<file path="src/rtl/uc_multiciclo_fsm_pkg.sv">
// uc_pkg: shared constants for the multicycle control sequencer.
//   - RV32I-subset opcode / funct constants
//   - state_t: sequencer states
//   - ULAControl codes and mux-select encodings for ResultSrc, ULASrcA, ULASrcB, ImmSrc
//   - trap cause codes
package uc_pkg;

  // Opcodes of the supported instruction subset
  localparam logic [6:0] OP_LOAD   = 7'b0000011;
  localparam logic [6:0] OP_STORE  = 7'b0100011;
  localparam logic [6:0] OP_RTYPE  = 7'b0110011;
  localparam logic [6:0] OP_ITYPE  = 7'b0010011;
  localparam logic [6:0] OP_BRANCH = 7'b1100011;

  localparam logic [2:0] F3_ADD_SUB = 3'b000;
  localparam logic [2:0] F3_SLT     = 3'b010;
  localparam logic [2:0] F3_OR      = 3'b110;
  localparam logic [2:0] F3_AND     = 3'b111;
  localparam logic [2:0] F3_BEQ     = 3'b000;

  localparam logic [6:0] F7_BASE = 7'b0000000;
  localparam logic [6:0] F7_SUB  = 7'b0100000;

  typedef enum logic [3:0] {
    ST_FETCH    = 4'd0,
    ST_DECODE   = 4'd1,
    ST_MEMADR   = 4'd2,
    ST_MEMREAD  = 4'd3,
    ST_MEMWB    = 4'd4,
    ST_MEMWRITE = 4'd5,
    ST_EXEC_R   = 4'd6,
    ST_EXEC_I   = 4'd7,
    ST_ALUWB    = 4'd8,
    ST_BEQ      = 4'd9,
    ST_TRAP     = 4'd10
  } state_t;

  // ULA operations
  localparam logic [2:0] ULA_ADD = 3'b000;
  localparam logic [2:0] ULA_SUB = 3'b001;
  localparam logic [2:0] ULA_AND = 3'b010;
  localparam logic [2:0] ULA_OR  = 3'b011;
  localparam logic [2:0] ULA_SLT = 3'b101;

  // Result mux
  localparam logic [1:0] RES_ULAOUT    = 2'b00;
  localparam logic [1:0] RES_MEMDATA   = 2'b01;
  localparam logic [1:0] RES_ULARESULT = 2'b10;

  // ULA A mux
  localparam logic [1:0] SRCA_PC    = 2'b00;
  localparam logic [1:0] SRCA_OLDPC = 2'b01;
  localparam logic [1:0] SRCA_RS1   = 2'b10;

  // ULA B mux
  localparam logic [1:0] SRCB_RS2  = 2'b00;
  localparam logic [1:0] SRCB_IMM  = 2'b01;
  localparam logic [1:0] SRCB_FOUR = 2'b10;

  // Immediate format
  localparam logic [1:0] IMM_I = 2'b00;
  localparam logic [1:0] IMM_S = 2'b01;
  localparam logic [1:0] IMM_B = 2'b10;

  // Trap causes
  localparam logic [1:0] CAUSE_NONE        = 2'b00;
  localparam logic [1:0] CAUSE_ILLEGAL     = 2'b01;
  localparam logic [1:0] CAUSE_MEM_TIMEOUT = 2'b10;

endpackage

</file>
<file path="src/rtl/uc_multiciclo_fsm_ula_dec.sv">
// uc_ula_dec: combinational ALU decode for R-type and I-type arithmetic.
//   op, funct3, funct7 : instruction fields
//   ula_control        : ULA operation code
//   illegal            : funct3/funct7 combination not in the supported subset
// For opcodes other than R/I arithmetic the outputs are add / not-illegal;
// opcode legality is judged by the sequencer itself.
module uc_ula_dec
  import uc_pkg::*;
(
  input  logic [6:0] op,
  input  logic [2:0] funct3,
  input  logic [6:0] funct7,
  output logic [2:0] ula_control,
  output logic       illegal
);

  logic is_r;
  logic is_i;

  assign is_r = (op == OP_RTYPE);
  assign is_i = (op == OP_ITYPE);

  always_comb begin
    ula_control = ULA_ADD;
    illegal     = 1'b0;
    if (is_r || is_i) begin
      case (funct3)
        F3_ADD_SUB: begin
          // I-type funct7 bits are immediate bits, so only R-type looks at them
          if (is_r && funct7 == F7_SUB) begin
            ula_control = ULA_SUB;
          end else if (is_r && funct7 != F7_BASE) begin
            illegal = 1'b1;
          end
        end
        F3_OR: begin
          ula_control = ULA_OR;
          illegal     = is_r && (funct7 != F7_BASE);
        end
        F3_AND: begin
          ula_control = ULA_AND;
          illegal     = is_r && (funct7 != F7_BASE);
        end
        F3_SLT: begin
          ula_control = ULA_SLT;
          illegal     = is_r && (funct7 != F7_BASE);
        end
        default: begin
          illegal = 1'b1;
        end
      endcase
    end
  end

endmodule

</file>
<file path="src/rtl/uc_multiciclo_fsm.sv">
// uc_multiciclo_fsm: multicycle control sequencer for an RV32I-subset datapath
// (add/sub/and/or/slt, addi/andi/ori/slti, lw, sw, beq) sharing one ULA and
// one instruction/data memory.
// Ports:
//   clk, rst_n (sync, active-low)
//   OP, Funct3, Funct7 : instruction register fields
//   Zero               : ULA zero flag (beq)
//   Mem_ready          : memory read data valid / write accepted
//   PCWrite, IRWrite, AdrSrc, MemRead, MemWrite, RegWrite : datapath enables
//   ResultSrc, ULASrcA, ULASrcB, ImmSrc, ULAControl      : datapath selects
//   Trap, Trap_cause   : sticky error flag and its cause
//   Instr_ret          : retired-instruction counter (wraps)
module uc_multiciclo_fsm
  import uc_pkg::*;
#(
  parameter int CNT_W        = 32,
  parameter int MEM_WAIT_MAX = 15
) (
  input  logic             clk,
  input  logic             rst_n,
  input  logic [6:0]       OP,
  input  logic [2:0]       Funct3,
  input  logic [6:0]       Funct7,
  input  logic             Zero,
  input  logic             Mem_ready,
  output logic             PCWrite,
  output logic             IRWrite,
  output logic             AdrSrc,
  output logic             MemRead,
  output logic             MemWrite,
  output logic             RegWrite,
  output logic [1:0]       ResultSrc,
  output logic [1:0]       ULASrcA,
  output logic [1:0]       ULASrcB,
  output logic [1:0]       ImmSrc,
  output logic [2:0]       ULAControl,
  output logic             Trap,
  output logic [1:0]       Trap_cause,
  output logic [CNT_W-1:0] Instr_ret
);

  // State encodings as plain vectors so the state register stays a bare logic
  localparam logic [3:0] S_FETCH    = 4'(ST_FETCH);
  localparam logic [3:0] S_DECODE   = 4'(ST_DECODE);
  localparam logic [3:0] S_MEMADR   = 4'(ST_MEMADR);
  localparam logic [3:0] S_MEMREAD  = 4'(ST_MEMREAD);
  localparam logic [3:0] S_MEMWB    = 4'(ST_MEMWB);
  localparam logic [3:0] S_MEMWRITE = 4'(ST_MEMWRITE);
  localparam logic [3:0] S_EXEC_R   = 4'(ST_EXEC_R);
  localparam logic [3:0] S_EXEC_I   = 4'(ST_EXEC_I);
  localparam logic [3:0] S_ALUWB    = 4'(ST_ALUWB);
  localparam logic [3:0] S_BEQ      = 4'(ST_BEQ);
  localparam logic [3:0] S_TRAP     = 4'(ST_TRAP);

  localparam int              WAIT_W     = $clog2(MEM_WAIT_MAX + 1);
  localparam logic [WAIT_W-1:0] WAIT_LIMIT = WAIT_W'(MEM_WAIT_MAX);

  logic [3:0]        state_q, state_d;
  logic [WAIT_W-1:0] wait_q, wait_d;
  logic [1:0]        cause_q, cause_d;
  logic [CNT_W-1:0]  instr_ret_q, instr_ret_d;
  logic              retire;
  logic              mem_wait_state;
  logic              mem_timeout;

  logic [2:0] dec_ula_control;
  logic       dec_illegal;

  // Internal controls before reset gating
  logic       pc_write, ir_write, adr_src, mem_read, mem_write, reg_write;
  logic [1:0] result_src, ula_src_a, ula_src_b, imm_src;
  logic [2:0] ula_control;

  uc_ula_dec u_ula_dec (
    .op          (OP),
    .funct3      (Funct3),
    .funct7      (Funct7),
    .ula_control (dec_ula_control),
    .illegal     (dec_illegal)
  );

  // Timeout fires only once the counter has already reached the limit and the
  // memory is still not ready; a ready in that cycle takes priority.
  assign mem_timeout = (wait_q == WAIT_LIMIT) && !Mem_ready;

  // Next-state, trap cause and retire
  always_comb begin
    state_d        = state_q;
    cause_d        = cause_q;
    retire         = 1'b0;
    mem_wait_state = 1'b0;

    case (state_q)
      S_FETCH: begin
        mem_wait_state = 1'b1;
        if (Mem_ready) begin
          state_d = S_DECODE;
        end else if (mem_timeout) begin
          state_d = S_TRAP;
          cause_d = CAUSE_MEM_TIMEOUT;
        end
      end
      S_DECODE: begin
        case (OP)
          OP_LOAD, OP_STORE: state_d = S_MEMADR;
          OP_RTYPE:          state_d = dec_illegal ? S_TRAP : S_EXEC_R;
          OP_ITYPE:          state_d = dec_illegal ? S_TRAP : S_EXEC_I;
          OP_BRANCH:         state_d = (Funct3 == F3_BEQ) ? S_BEQ : S_TRAP;
          default:           state_d = S_TRAP;
        endcase
        if (state_d == S_TRAP) begin
          cause_d = CAUSE_ILLEGAL;
        end
      end
      S_MEMADR: begin
        state_d = (OP == OP_LOAD) ? S_MEMREAD : S_MEMWRITE;
      end
      S_MEMREAD: begin
        mem_wait_state = 1'b1;
        if (Mem_ready) begin
          state_d = S_MEMWB;
        end else if (mem_timeout) begin
          state_d = S_TRAP;
          cause_d = CAUSE_MEM_TIMEOUT;
        end
      end
      S_MEMWB: begin
        retire  = 1'b1;
        state_d = S_FETCH;
      end
      S_MEMWRITE: begin
        mem_wait_state = 1'b1;
        if (Mem_ready) begin
          retire  = 1'b1;
          state_d = S_FETCH;
        end else if (mem_timeout) begin
          state_d = S_TRAP;
          cause_d = CAUSE_MEM_TIMEOUT;
        end
      end
      S_EXEC_R, S_EXEC_I: begin
        // IR is stable since DECODE, so this only guards against a corrupted IR
        if (dec_illegal) begin
          state_d = S_TRAP;
          cause_d = CAUSE_ILLEGAL;
        end else begin
          state_d = S_ALUWB;
        end
      end
      S_ALUWB: begin
        retire  = 1'b1;
        state_d = S_FETCH;
      end
      S_BEQ: begin
        retire  = 1'b1;
        state_d = S_FETCH;
      end
      S_TRAP: begin
        state_d = S_TRAP;
      end
      default: begin
        state_d = S_FETCH;
      end
    endcase

    // Wait counter restarts on every state change
    if (state_d != state_q) begin
      wait_d = '0;
    end else if (mem_wait_state && !Mem_ready) begin
      wait_d = wait_q + 1'b1;
    end else begin
      wait_d = wait_q;
    end

    instr_ret_d = instr_ret_q + CNT_W'(retire);
  end

  // Moore control decode (FETCH and BEQ also look at Mem_ready / Zero)
  always_comb begin
    pc_write    = 1'b0;
    ir_write    = 1'b0;
    adr_src     = 1'b0;
    mem_read    = 1'b0;
    mem_write   = 1'b0;
    reg_write   = 1'b0;
    result_src  = RES_ULAOUT;
    ula_src_a   = SRCA_PC;
    ula_src_b   = SRCB_RS2;
    imm_src     = IMM_I;
    ula_control = ULA_ADD;

    case (state_q)
      S_FETCH: begin
        mem_read    = 1'b1;
        adr_src     = 1'b0;
        ula_src_a   = SRCA_PC;
        ula_src_b   = SRCB_FOUR;
        ula_control = ULA_ADD;
        result_src  = RES_ULARESULT;
        ir_write    = Mem_ready;
        pc_write    = Mem_ready;
      end
      S_DECODE: begin
        // Branch target computed speculatively into ULAOut
        ula_src_a   = SRCA_OLDPC;
        ula_src_b   = SRCB_IMM;
        imm_src     = IMM_B;
        ula_control = ULA_ADD;
      end
      S_MEMADR: begin
        ula_src_a   = SRCA_RS1;
        ula_src_b   = SRCB_IMM;
        imm_src     = (OP == OP_STORE) ? IMM_S : IMM_I;
        ula_control = ULA_ADD;
      end
      S_MEMREAD: begin
        adr_src  = 1'b1;
        mem_read = 1'b1;
      end
      S_MEMWB: begin
        result_src = RES_MEMDATA;
        reg_write  = 1'b1;
      end
      S_MEMWRITE: begin
        adr_src   = 1'b1;
        mem_write = 1'b1;
      end
      S_EXEC_R: begin
        ula_src_a   = SRCA_RS1;
        ula_src_b   = SRCB_RS2;
        ula_control = dec_ula_control;
      end
      S_EXEC_I: begin
        ula_src_a   = SRCA_RS1;
        ula_src_b   = SRCB_IMM;
        imm_src     = IMM_I;
        ula_control = dec_ula_control;
      end
      S_ALUWB: begin
        result_src = RES_ULAOUT;
        reg_write  = 1'b1;
      end
      S_BEQ: begin
        ula_src_a   = SRCA_RS1;
        ula_src_b   = SRCB_RS2;
        ula_control = ULA_SUB;
        result_src  = RES_ULAOUT;
        pc_write    = Zero;
      end
      default: begin
        // TRAP and unused encodings keep every control at its default
      end
    endcase
  end

  always_ff @(posedge clk) begin
    if (!rst_n) begin
      state_q     <= S_FETCH;
      wait_q      <= '0;
      cause_q     <= CAUSE_NONE;
      instr_ret_q <= '0;
    end else begin
      state_q     <= state_d;
      wait_q      <= wait_d;
      cause_q     <= cause_d;
      instr_ret_q <= instr_ret_d;
    end
  end

  // While reset is asserted nothing may be enabled, even if the state register
  // still holds a mid-instruction state.
  assign PCWrite    = rst_n & pc_write;
  assign IRWrite    = rst_n & ir_write;
  assign AdrSrc     = rst_n & adr_src;
  assign MemRead    = rst_n & mem_read;
  assign MemWrite   = rst_n & mem_write;
  assign RegWrite   = rst_n & reg_write;
  assign ResultSrc  = rst_n ? result_src  : 2'b00;
  assign ULASrcA    = rst_n ? ula_src_a   : 2'b00;
  assign ULASrcB    = rst_n ? ula_src_b   : 2'b00;
  assign ImmSrc     = rst_n ? imm_src     : 2'b00;
  assign ULAControl = rst_n ? ula_control : 3'b000;

  assign Trap       = (state_q == S_TRAP);
  assign Trap_cause = cause_q;
  assign Instr_ret  = instr_ret_q;

endmodule

</file>
<file path="config.mk">
export PLATFORM = asap7
export DESIGN_NAME = uc_multiciclo_fsm
export DESIGN_NICKNAME = d
export VERILOG_FILES = /design/src/rtl/uc_multiciclo_fsm_pkg.sv /design/src/rtl/uc_multiciclo_fsm_ula_dec.sv /design/src/rtl/uc_multiciclo_fsm.sv
export SDC_FILE = /design/constraint.sdc
export NUM_CORES = 1
export LEC_CHECK = 0
export ABC_AREA = 1
export BUFFER_PORTS_ARGS = -buffer_cell BUFx2_ASAP7_75t_R
export CAP_MARGIN = 15
export CORE_ASPECT_RATIO = 1.4
export CORE_MARGIN = 1
export CORE_UTILIZATION = 30
export CORNER = TC
export CTS_BUF_LIST = BUFx4_ASAP7_75t_R BUFx8_ASAP7_75t_R BUFx16f_ASAP7_75t_R
export CTS_CLUSTER_DIAMETER = 8
export DETAILED_ROUTE_END_ITERATION = 6
export GPL_TIMING_DRIVEN = 1
export PLACE_DENSITY_LB_ADDON = 0.15
export RECOVER_POWER = 25
export SLEW_MARGIN = 30
export SYNTH_ARGS = -nofsm -noshare
export SYNTH_HDL_FRONTEND = slang
export SYNTH_SLANG_ARGS = --single-unit
export TNS_END_PERCENT = 20
</file>
<file path="constraint.sdc">
# times in ps, capacitances in fF
create_clock -name clk -period 787 [get_ports clk]
set_input_delay 118.05 -clock clk [delete_from_list [all_inputs] [get_ports clk]]
set_output_delay 118.05 -clock clk [all_outputs]
set_load 3 [all_outputs]
</file>
== Word level (Yosys, flattened, before mapping) ==
Index checks and enable logic that the tools add are counted.

* Register bits: 42
* Output and inout port bits: 52
* Word-level logic and storage cells: 105

* Add/sub/neg operators: 2
* Eq/ne operators: 26
* Muxes and demuxes: 44
* Bitwise operators: 7
* Reductions and logical operators: 22

{| class="wikitable"
|+ Operators by type and width
! operator !! number
|-
| $add A32 B1 Y32 || 1
|-
| $mux W4 || 7
|-
| $pmux W4 S7 || 1
|-
| $eq A7 B6 Y1 const B || 3
|-
| $eq A4 B4 Y1 const B || 5
|-
| $mux W2 || 10
|-
| $eq A4 B3 Y1 const B || 4
|-
| $pmux W2 S2 || 4
|-
| $pmux W4 S4 || 1
|-
| $mux W1 || 12
|-
| $pmux W3 S4 || 1
|-
| $reduce_or A2 Y1 || 6
|-
| $reduce_or A3 Y1 || 4
|-
| $mux W3 || 3
|-
| $eq A4 B2 Y1 const B || 2
|-
| $eq A7 B2 Y1 const B || 1
|-
| $eq A7 B5 Y1 const B || 1
|-
| $eq A7 B7 Y1 const B || 1
|-
| $reduce_bool A7 Y1 || 1
|-
| $and A1 B1 Y1 || 6
|-
| $eq A3 B3 Y1 const B || 2
|-
| $pmux W1 S2 || 3
|-
| $pmux W2 S3 || 1
|-
| $pmux W3 S2 || 1
|-
| 15 further kinds || 20
|}

== Logic depth before layout (Yosys ltp) ==
Gate-level depths: netlist of the first run.

* Depth after elaboration: 12
* Depth in mapped cells: 12
* Mapped depth without buffers: 12

== Cells and area by module ==
Synthesis of the first run repeated with hierarchy kept, for this count alone.

* Cell total of the unflattened synthesis: 427
* Area total of the unflattened synthesis: 49.280 µm²

{| class="wikitable"
|+ Modules (own cells, without submodules)
! module !! instances !! cells each !! area an instance (µm²)
|-
| uc_multiciclo_fsm || 1 || 389 || 45.358
|-
| uc_ula_dec || 1 || 38 || 3.922
|}

== Least setup slack after synthesis of the first run ==
Ideal clock, no wire load.

* Path kind: in2out
* From: input OP[4]
* To: output ULAControl[0]
* Arrival time: 265.9 ps
* Slack: 403.0 ps
* Stages on the path: 8
* Path buffers: 0
* Cell sequence: INVx2 NOR2x1 NAND2x1 NOR2x1 NAND2x1 NAND2x1 AND3x1 OA21x2

* Word-level cells in the longest chain between the ends: 7

{| class="wikitable"
|+ Ends and longest elaborated chain
! item !! RTL line !! RTL
|-
| start, declared || uc_multiciclo_fsm.sv:21 || <nowiki>input logic [6:0] OP,</nowiki>
|-
| $eq A7 B6 Y1 || uc_multiciclo_fsm_ula_dec.sv:20 || <nowiki>assign is_r = (op == OP_RTYPE);</nowiki>
|-
| $logic_and A1 B1 Y1 || uc_multiciclo_fsm_ula_dec.sv:30 || <nowiki>if (is_r && funct7 == F7_SUB) begin</nowiki>
|-
| $mux W1 || uc_multiciclo_fsm_ula_dec.sv:30 ||
|-
| $pmux W3 S4 || uc_multiciclo_fsm_ula_dec.sv:27 || <nowiki>case (funct3)</nowiki>
|-
| $mux W3 * || uc_multiciclo_fsm_ula_dec.sv:26 || <nowiki>if (is_r || is_i) begin</nowiki>
|-
| $pmux W3 S2 * || uc_multiciclo_fsm.sv:192 || <nowiki>case (state_q)</nowiki>
|-
| $mux W3 * || uc_multiciclo_fsm.sv:282 || <nowiki>assign ULAControl = rst_n ? ula_control : 3'b000;</nowiki>
|-
| end, declared || uc_multiciclo_fsm.sv:36 || <nowiki>output logic [2:0] ULAControl,</nowiki>
|}

Every way passes the cells marked *; elsewhere a longest branch is shown, timed or not.

== Worst setup path after layout of the first run ==
* From: register state_q[0]
* To: output ULASrcB[0]

* Word-level cells in the longest chain between the ends: 4

{| class="wikitable"
|+ Ends and longest elaborated chain
! item !! RTL line !! RTL
|-
| start, declared || uc_multiciclo_fsm.sv:58 || <nowiki>logic [3:0] state_q, state_d;</nowiki>
|-
| start signal, assigned || uc_multiciclo_fsm.sv:263 || <nowiki>state_q <= state_d;</nowiki>
|-
| $eq A4 B3 Y1 (tied with other cells) || uc_multiciclo_fsm.sv:192 ||
|-
| $reduce_or A3 Y1 (no source line) || - ||
|-
| $pmux W2 S2 * || uc_multiciclo_fsm.sv:192 ||
|-
| $mux W2 * || uc_multiciclo_fsm.sv:280 || <nowiki>assign ULASrcB = rst_n ? ula_src_b : 2'b00;</nowiki>
|-
| end, declared || uc_multiciclo_fsm.sv:34 || <nowiki>output logic [1:0] ULASrcB,</nowiki>
|}

Marks and branches as above.

==> out/metrics.cfg, run 1 <==
[timing]
rsz0062_at_grt = no
fin_crit_ps = 486
max_freq_mhz = 2060
finClkSkew_ps = 3.88
slew_headroom_pct = 59.8
fin_tns_setup_ps = 0
period_share_pct = 61.7
hold_viol = 0
worst_slew_pin_slew_ps = 129
drv_slew = 0
setup_viol = 0
fin_ws_ps = 301

[critical_path]
cpPeakStageDelay_ps = 75
cp_max_fo = 5
setup.worst_path.end_class = primary output
path_class = reg -> out
slowest_stage = DFFHQNx1
worstPathCellList = INVx1 > NAND2x1 > NOR2x1 > INVx1 > OA211x2 > NOR2x1 > BUFx2
cp-start-kind = flop
crit_required_ps = 669
arrival_ps = 368

[power]
p_leak_nw = 47.6
powerDensity_nw_per_um2 = 2640
ir_drop_uv = 850

[global_route]
track_usage_pct = 5.81
grt_max_degree = 34
overflow = 0
first_global_vias = 3384
grt_pass1_wl_mm = 1.61

[clocking]
clk_pin_slew_ps = 27
cts_tree = done
cts_buffers = 5
postCtsHoldBufs = 0
root_buffer = BUFx4
cts_max_level = 2
clkLatencyLatePin_ps = 58
postCtsSetupBuffers = 0
post_cts_resized = 0
cts_max_path_buffers = 2
clock_sink_count = 42

[logic_synthesis]
synth.cell_area_sq_um = 47.3
ys_ff_latch = 42
synth_seq_area_share_pct = 25.9
synth_top_area_share_pct = 25.9
ys_types = 34
yosys_warnings = 1
synthCells = 421
avgSynthCellArea_sq_um = 0.112
syn_nets = 442
yosysTopAreaCell = DFFHQNx1
synth_area_leaders = DFFHQNx1 26%, NOR2x1 11%, NAND2x1 7.6%, INVx1 7.1%, AND3x1 5.4%

[route]
drtIter0Drc = 29
dr_wl_m3_microns = 531
vias = 3427
wl_per_cell_microns = 1.64
drt_wl_total_microns = 988
wl_m4_microns = 61
ant_nets = 0
first_pass_iters = 2
via_per_inst = 5.70
drc = 0
drt-m2-wl_microns = 364

[placed_design]
hpwl_microns = 834
pre_cts_ws_ps = 332
place_congestion = 0.523
portBuffers = 72

[final_layout]
nNetsFinal = 513
antenna_cells = 0
drive_gt1_share_pct = 28.8
area_growth_pct = 17.0
fill_cells = 808

[flow_run]
maxCapViolations = 0

[floorplan]
core_area_sq_um = 154
start_util_pct = 30.8
fp.dieArea_sq_um = 212
ioPinCount = 73
die_w_microns = 12.6
core.rowCount = 54
die_y_microns = 16.9

[status]
status = finished, final reports clean

[hold_path]
hp-class = reg -> reg

## flip-flops by register name, summed over array words and instances (netlist names)
signal and count:
Instr_ret 32, state_q 4, wait_q 4, Trap_cause 2
## critical path, delay by kind of cell (launching register included)
family                 cells  cell delay, ps
buffers and inverters      3             106
flip-flops                 1              75
AND/OR/NAND/NOR            3              75
AO/OA/AOI/OAI              1              52
## final timing paths
kind | endpoint | slack [ps] | cells past startpoint | from
max | ULASrcB[0] | 301 | 7 | state_q[0]
min | Instr_ret[8] | 57 | 1 | Instr_ret[8]
max reg2reg | Instr_ret[27] | 413 | 10 | state_q[0]
min reg2reg | Instr_ret[8] | 57 | 1 | Instr_ret[8]
## cell usage after synthesis (all sizes together)
master / count
OR4: 3
NOR3: 7
BUF: 9
DFFHQN: 42
OR3: 8
NAND3: 13
XNOR2: 2
AO32: 1
NOR2: 66
OAI21: 21
XOR2: 6
AND3: 30
OA21: 11
AOI21: 21
AOI211: 1
AND5: 3
AO21: 13
INV: 90
OA211: 3
AND4: 7
NAND2: 50
AND2: 14
## placed cells by master, fill, tap and decap left out, types with 8 or more instances in the layout
| cell | netlist | final |
|---|---|---|
| NAND2x2 | 9 | 8 |
| INVx1 | 77 | 82 |
| AND2x2 | 13 | 13 |
| NAND2x1 | 41 | 42 |
| OR3x1 | 8 | 8 |
| OAI21x1 | 21 | 21 |
| OA21x2 | 11 | 11 |
| NAND3x1 | 9 | 10 |
| AOI21x1 | 21 | 21 |
| NOR2x1 | 59 | 60 |
| DFFHQNx1 | 42 | 42 |
| BUFx2 | 6 | 72 |
| AND3x1 | 29 | 29 |
| AO21x1 | 13 | 13 |
## cells by family after synthesis
family | share of synthesized area (%)
xor gates and xnor gates | 2.78
DFF | 25.9
buffers and inverters | 10.8
and+or+nand+nor | 44.0
AOI/OAI and AO/OA | 16.5
## through the flow
stage	instances	instance area, sq um	hold WS, ps	utilization, %	total power [W]
global route	601	55.3	59.4	36.0	0.000152
floorplan	421	47.3	55.5	-	0.000106
detailed placement	593	54.9	57.8	35.8	0.000114
global placement	593	54.9	57.7	35.8	0.000113
CTS	601	55.7	57.4	36.3	0.000149
finish	601	55.3	56.8	36.0	0.000146
## power breakdown
group | switching (W) | internal, W
combinational | 0.0000258 | 0.0000153
clock | 0.0000224 | 0.0000149
sequential | 0.00000223 | 0.0000656
total | 0.0000504 | 0.0000958
## area by class of cell
class                      instances  area (sq um)  share of cell area [%]
sequential                        42          12.2                    22.1
multi-input combinational        280          29.7                    53.7
clock inverter                     2         0.160                   0.290
inverter                          90          4.13                    7.46
clock buffer                       6         0.612                    1.11
tap                              108          3.15                    5.69
timing repair buffer              73          5.34                    9.65
## routing by layer
metal / track usage, % / share of wire, %
M4: 1.68 / 6.2
M2: 11.3 / 37
M3: 13.1 / 54
M6: 0 / 0
M7: 0 / 0
M5: 1.88 / 3.0
Note: power is estimated with default switching activity, not from simulation.
==> inputs of run 2 (changes only) <==
==> constraint.sdc (replaced) <==
# times in ps, capacitances in fF
create_clock -name clk -period 435 [get_ports clk]
set_input_delay 65.25 -clock clk [delete_from_list [all_inputs] [get_ports clk]]
set_output_delay 65.25 -clock clk [all_outputs]
set_load 3 [all_outputs]
==> out/metrics.cfg, run 2 (same netlist as run 1, synthesis figures left out) <==
[status]
status = finished, final reports clean

[final_layout]
drive_gt1_share_pct = 29.6  ; +0.81 points
multi_input_area_sq_um = 29.8  ; +0.39%
fill_cells = 835  ; +3.3%
layout_commonest_cell = INVx1
final_cell_mix = 80 x INVx1, 72 x BUFx2, 59 x NOR2x1, 42 x DFFHQNx1, 41 x NAND2x1
largest_reg_flops = 32  ; unchanged
area_growth_pct = 17.3
antenna_cells = 0  ; unchanged
nNetsFinal = 514  ; +0.19%
seq_area_sq_um = 12.2  ; unchanged

[clocking]
cts_max_level = 2  ; unchanged
cts_max_path_buffers = 2  ; unchanged
clock_sink_count = 42  ; unchanged
postCtsSetupBuffers = 0  ; unchanged
cts_tree = done
clk_pin_slew_ps = 24  ; -3 ps
root_buffer = BUFx4
postCtsHoldBufs = 0  ; unchanged
post_cts_resized = 0  ; unchanged
clkLatencyLatePin_ps = 58  ; about the same
cts_buffers = 5  ; unchanged

[route]
first_pass_iters = 3  ; +1
drt-m2-wl_microns = 372  ; +2.2%
drtIter0Drc = 36  ; +24%
drt_wl_total_mm = 1.05  ; +5.9%
vias = 3455  ; +0.82%
via_per_inst = 5.75  ; +0.82%
ant_nets = 0  ; unchanged
wl_m4_microns = 66  ; +8.2%
drc = 0  ; unchanged
dr_wl_m3_microns = 578  ; +8.9%
wl_per_cell_microns = 1.74  ; +5.9%

[critical_path]
endpoint = ULASrcB[0]
r2r-end = Instr_ret[20]
r2r_cells = 10  ; unchanged
cp_common_cell = NOR2x1
worst-path-buf-inv = 2  ; -1
cp_max_fo = 6  ; +1
arrival_ps = 334  ; -33 ps
r2r_start = state_q[0]
crit_required_ps = 370  ; -299 ps
slowest_stage = DFFHQNx1
cpPeakStageDelay_ps = 78  ; +2 ps
worst-path-stages = 6  ; -1
worstPathCellList = NAND2x1 > NOR2x1 > INVx2 > OA211x2 > NOR2x1 > BUFx2
reg2reg_slack_ps = 80  ; -333 ps
setup.worst_path.end_class = primary output
critical_path.startpoint = state_q[3]
cp-start-kind = flop
crit_family = simple AND/OR/NAND/NOR gates
path_class = reg -> out

[power]
powerDensity_nw_per_um2 = 4680  ; +77%
ir_drop_uv = 1550  ; +82%
p_leak_nw = 47.8  ; +0.49%
total_power_w = 0.000259  ; +77%

[floorplan]
fp.dieArea_sq_um = 212  ; unchanged
die_w_microns = 12.6  ; unchanged
start_util_pct = 30.8  ; unchanged
ioPinCount = 73  ; unchanged
core_area_sq_um = 154  ; unchanged
core.rowCount = 54  ; unchanged
die_y_microns = 16.9  ; unchanged

[timing]
drv_slew = 0  ; unchanged
hold_viol = 0  ; unchanged
max_freq_mhz = 2500
setup_viol = 0  ; unchanged
slew_headroom_pct = 70.6  ; +11 points
rsz0062_at_grt = no
period_share_pct = 91.8
fin_tns_setup_ps = 0  ; unchanged
fin_crit_ps = 399
worst_slew_pin_slew_ps = 94.2  ; -34.4 ps
finClkSkew_ps = 4.04  ; +0.164 ps

[flow_run]
maxCapViolations = 0  ; unchanged

[placed_design]
place_congestion = 0.533  ; +1.9%
portBuffers = 72  ; unchanged
hpwl_microns = 881  ; +5.7%

[hold_path]
hp-class = in -> reg
hold_depth = 3  ; +2

[global_route]
overflow = 0  ; unchanged
first_global_vias = 3521  ; +4.0%
grt_pass1_wl_mm = 1.66  ; +3.3%
track_usage_pct = 6.06  ; +0.25 points
grt_max_degree = 22  ; -35%

==> run 2: cell count changes in the layout (fill, tap and decap cells not counted) <==
cell and change:
INVx5 -1, BUFx4 -1, NOR2x1 -1, NOR2x2 +1
INVx1 -2, BUFx3 +1, INVx6 +1, NAND2x2 +1
INVx2 +2, NAND2x1 -1
==> run 2: cell type report <==
class	count	area share, %
tap	108	5.68
clock inverter	2	0.210
clock buffer	5	0.920
multi-input combinational	280	53.7
inverter	90	7.60
sequential	42	22.1
timing repair buffer	74	9.78
==> run 2: metrics by stage <==
step                utilization (%)  setup WS, ps  instances  cell area [sq um]  hold WS (ps)
global route                   36.1          20.9        601               55.5          57.5
detailed placement             35.8          92.9        594               55.0          58.6
CTS                            36.2          33.0        601               55.6          56.9
global placement               35.8          95.6        594               55.0          57.7
finish                         36.1          35.6        601               55.5          57.5
floorplan                         -           121        421               47.3          55.5
==> run 2: how the worst min path moves through the flow <==
stage	start	end	slack (ps)
floorplan	Instr_ret[8]	Instr_ret[8]	56
global placement	Instr_ret[8]	Instr_ret[8]	58
detailed placement	Instr_ret[8]	Instr_ret[8]	59
CTS	rst_n	Instr_ret[30]	57
global route	rst_n	Instr_ret[30]	58
finish	rst_n	Instr_ret[30]	58
==> run 2: tightest hold or removal path, cell delays in order <==
cell,delay (ps)
BUFx2,37
OAI21x1,15
AOI21x1,9
==> run 2: metal layers <==
| layer | track usage, % | vias up | part of all wire [%] |
|---|---|---|---|
| M3 | 14.2 | 117 | 55 |
| M2 | 11.3 | 1846 | 36 |
| M4 | 1.79 | 26 | 6.3 |
| M7 | 0 | - | 0 |
| M5 | 1.76 | 0 | 2.7 |
| M6 | 0 | 0 | 0 |
| M1 | - | 1466 | - |
==> run 2: where the power goes <==
part | internal, W | total (W) | switching (W)
clock | 0.0000221 | 0.0000598 | 0.0000376
sequential | 0.000119 | 0.000123 | 0.00000459
combinational | 0.0000281 | 0.0000763 | 0.0000482
==> inputs of run 3 (changes only) <==
==> constraint.sdc (replaced) <==
# times in ps, capacitances in fF
create_clock -name clk -period 435 [get_ports clk]
set_input_delay 65.25 -clock clk [delete_from_list [all_inputs] [get_ports clk]]
set_output_delay 65.25 -clock clk [all_outputs]
set_load 1 [all_outputs]
==> out/metrics.cfg, run 3 (same netlist as run 1, synthesis figures left out) <==
[clocking]
clk_pin_slew_ps = 25  ; about the same
postCtsSetupBuffers = 0  ; unchanged
clock_sink_count = 42  ; unchanged
cts_tree = done
postCtsHoldBufs = 0  ; unchanged
cts_buffers = 5  ; unchanged
post_cts_resized = 0  ; unchanged
root_buffer = BUFx4
cts_max_level = 2  ; unchanged
cts_max_path_buffers = 2  ; unchanged
clkLatencyLatePin_ps = 57  ; about the same

[global_route]
grt_max_degree = 20  ; -9.1%
first_global_vias = 3445  ; -2.2%
track_usage_pct = 6.06  ; about the same
grt_pass1_wl_mm = 1.66  ; -0.12%
overflow = 0  ; unchanged

[timing]
setup_viol = 0  ; unchanged
fin_crit_ps = 395  ; -4.14 ps
rsz0062_at_grt = no
max_freq_mhz = 2530  ; +1.0%
fin_tns_setup_ps = 0  ; unchanged
finClkSkew_ps = 3.52  ; -0.519 ps
drv_slew = 0  ; unchanged
worst_slew_pin_slew_ps = 96.1  ; +1.98 ps
slew_headroom_pct = 70.0  ; -0.62 points
period_share_pct = 90.9  ; -0.95 points
hold_viol = 0  ; unchanged

[power]
p_leak_nw = 48.2  ; +0.82%
ir_drop_uv = 1590  ; +2.5%
powerDensity_nw_per_um2 = 4790  ; +2.4%

[floorplan]
start_util_pct = 30.8  ; unchanged
core.rowCount = 54  ; unchanged
fp.dieArea_sq_um = 212  ; unchanged
core_area_sq_um = 154  ; unchanged
die_w_microns = 12.6  ; unchanged
die_y_microns = 16.9  ; unchanged
ioPinCount = 73  ; unchanged

[critical_path]
cp_common_cell = NOR2x1
crit_family = flip-flops
worstPathCellList = INVx6 > NAND2x2 > NOR2x1 > INVx2 > OA211x2 > NOR2x1 > BUFx2
cpPeakStageDelay_ps = 85  ; +7 ps
crit_required_ps = 370  ; about the same
cp-start-kind = flop
arrival_ps = 330  ; -4 ps
slowest_stage = DFFHQNx1
worst-path-buf-inv = 3  ; +1
setup.worst_path.end_class = primary output
cp_max_fo = 5  ; -1
path_class = reg -> out

[status]
status = finished, final reports clean

[final_layout]
layout_commonest_cell = INVx1
area_growth_pct = 18.1
largest_reg_flops = 32  ; unchanged
nNetsFinal = 514  ; unchanged
antenna_cells = 0  ; unchanged
final_area_sq_um = 55.8  ; +0.63%
final_cell_mix = 80 x INVx1, 72 x BUFx2, 59 x NOR2x1, 42 x DFFHQNx1, 41 x NAND2x1
fill_cells = 838  ; +0.36%
drive_gt1_share_pct = 30.0  ; +0.34 points

[placed_design]
postPlaceCellArea_sq_um = 55.0  ; unchanged
place_congestion = 0.524  ; -1.8%
portBuffers = 72  ; unchanged
hpwl_microns = 868  ; -1.5%

[flow_run]
maxCapViolations = 0  ; unchanged

[route]
drt_wl_total_mm = 1.04  ; -1.1%
drtIter0Drc = 35  ; -2.8%
wl_m4_microns = 62  ; -6.1%
dr_wl_m3_microns = 565  ; -2.2%
vias = 3444  ; -0.32%
drt-m2-wl_microns = 375  ; +0.81%
drc = 0  ; unchanged
wl_per_cell_microns = 1.72  ; -1.2%
first_pass_iters = 3  ; unchanged
via_per_inst = 5.72  ; -0.48%
ant_nets = 0  ; unchanged

[hold_path]
hp-class = in -> reg

## run 3: cell count changes in the layout (fill, tap and decap cells not counted)
| cell | change |
|---|---|
| BUFx4 | +1 |
| BUFx8 | +1 |
| INVx2 | -1 |
| NAND3x1 | -1 |
| NAND3x2 | +1 |
## run 3: worst register-to-register path: stages, from the launching register on
cell and delay [ps]:
DFFHQNx1 85, INVx6 25, NAND2x2 13, OA21x2 30, NAND3x2 27, NOR2x2 34, NAND3x2 23, NOR2x2 22
NAND2x2 29, XOR2x1 31, NOR2x2 11
## run 3: path summary, 6_finish.rpt
kind	from	to	slack (ps)	cells after the start
setup / recovery	state_q[0]	ULASrcB[0]	40	7
hold / removal	rst_n	state_q[1]	51	2
setup reg to reg	state_q[0]	Instr_ret[20]	99	10
hold reg to reg	Instr_ret[8]	Instr_ret[8]	58	1
## run 3: layout make-up
| class | count | area, sq um | share of cell area (%) |
|---|---|---|---|
| multi-input combinational | 280 | 29.9 | 53.6 |
| sequential | 42 | 12.2 | 21.9 |
| timing repair buffer | 74 | 5.42 | 9.72 |
| inverter | 90 | 4.21 | 7.55 |
| tap | 108 | 3.15 | 5.64 |
| clock buffer | 7 | 0.787 | 1.41 |
| clock inverter | 1 | 0.0583 | 0.104 |
## run 3: power by group
part           internal [W]  switching, W
Combinational     0.0000281     0.0000447
Sequential         0.000119    0.00000466
Clock             0.0000332     0.0000379
Total              0.000180     0.0000872
## run 3: through the flow
step / util (%) / hold slack [ps] / cells / total power (W) / setup slack [ps]
global placement: 35.8 / 57.8 / 594 / 0.000202 / 94.7
finish: 36.4 / 51.1 / 602 / 0.000267 / 39.7
floorplan: - / 55.5 / 421 / 0.000187 / 122
global route: 36.4 / 50.2 / 602 / 0.000278 / 27.6
CTS: 36.4 / 49.6 / 602 / 0.000271 / 39.1
detailed placement: 35.8 / 58.7 / 594 / 0.000202 / 95.0
## run 3: per-layer routing
layer | global-route usage [%] | part of all wire (%) | up-vias
M1 | - | - | 1465
M2 | 11.6 | 36 | 1836
M3 | 13.8 | 55 | 115
M4 | 1.85 | 6.0 | 28
M5 | 1.95 | 3.0 | 0
M6 | 0 | 0 | 0
M7 | 0 | 0 | -
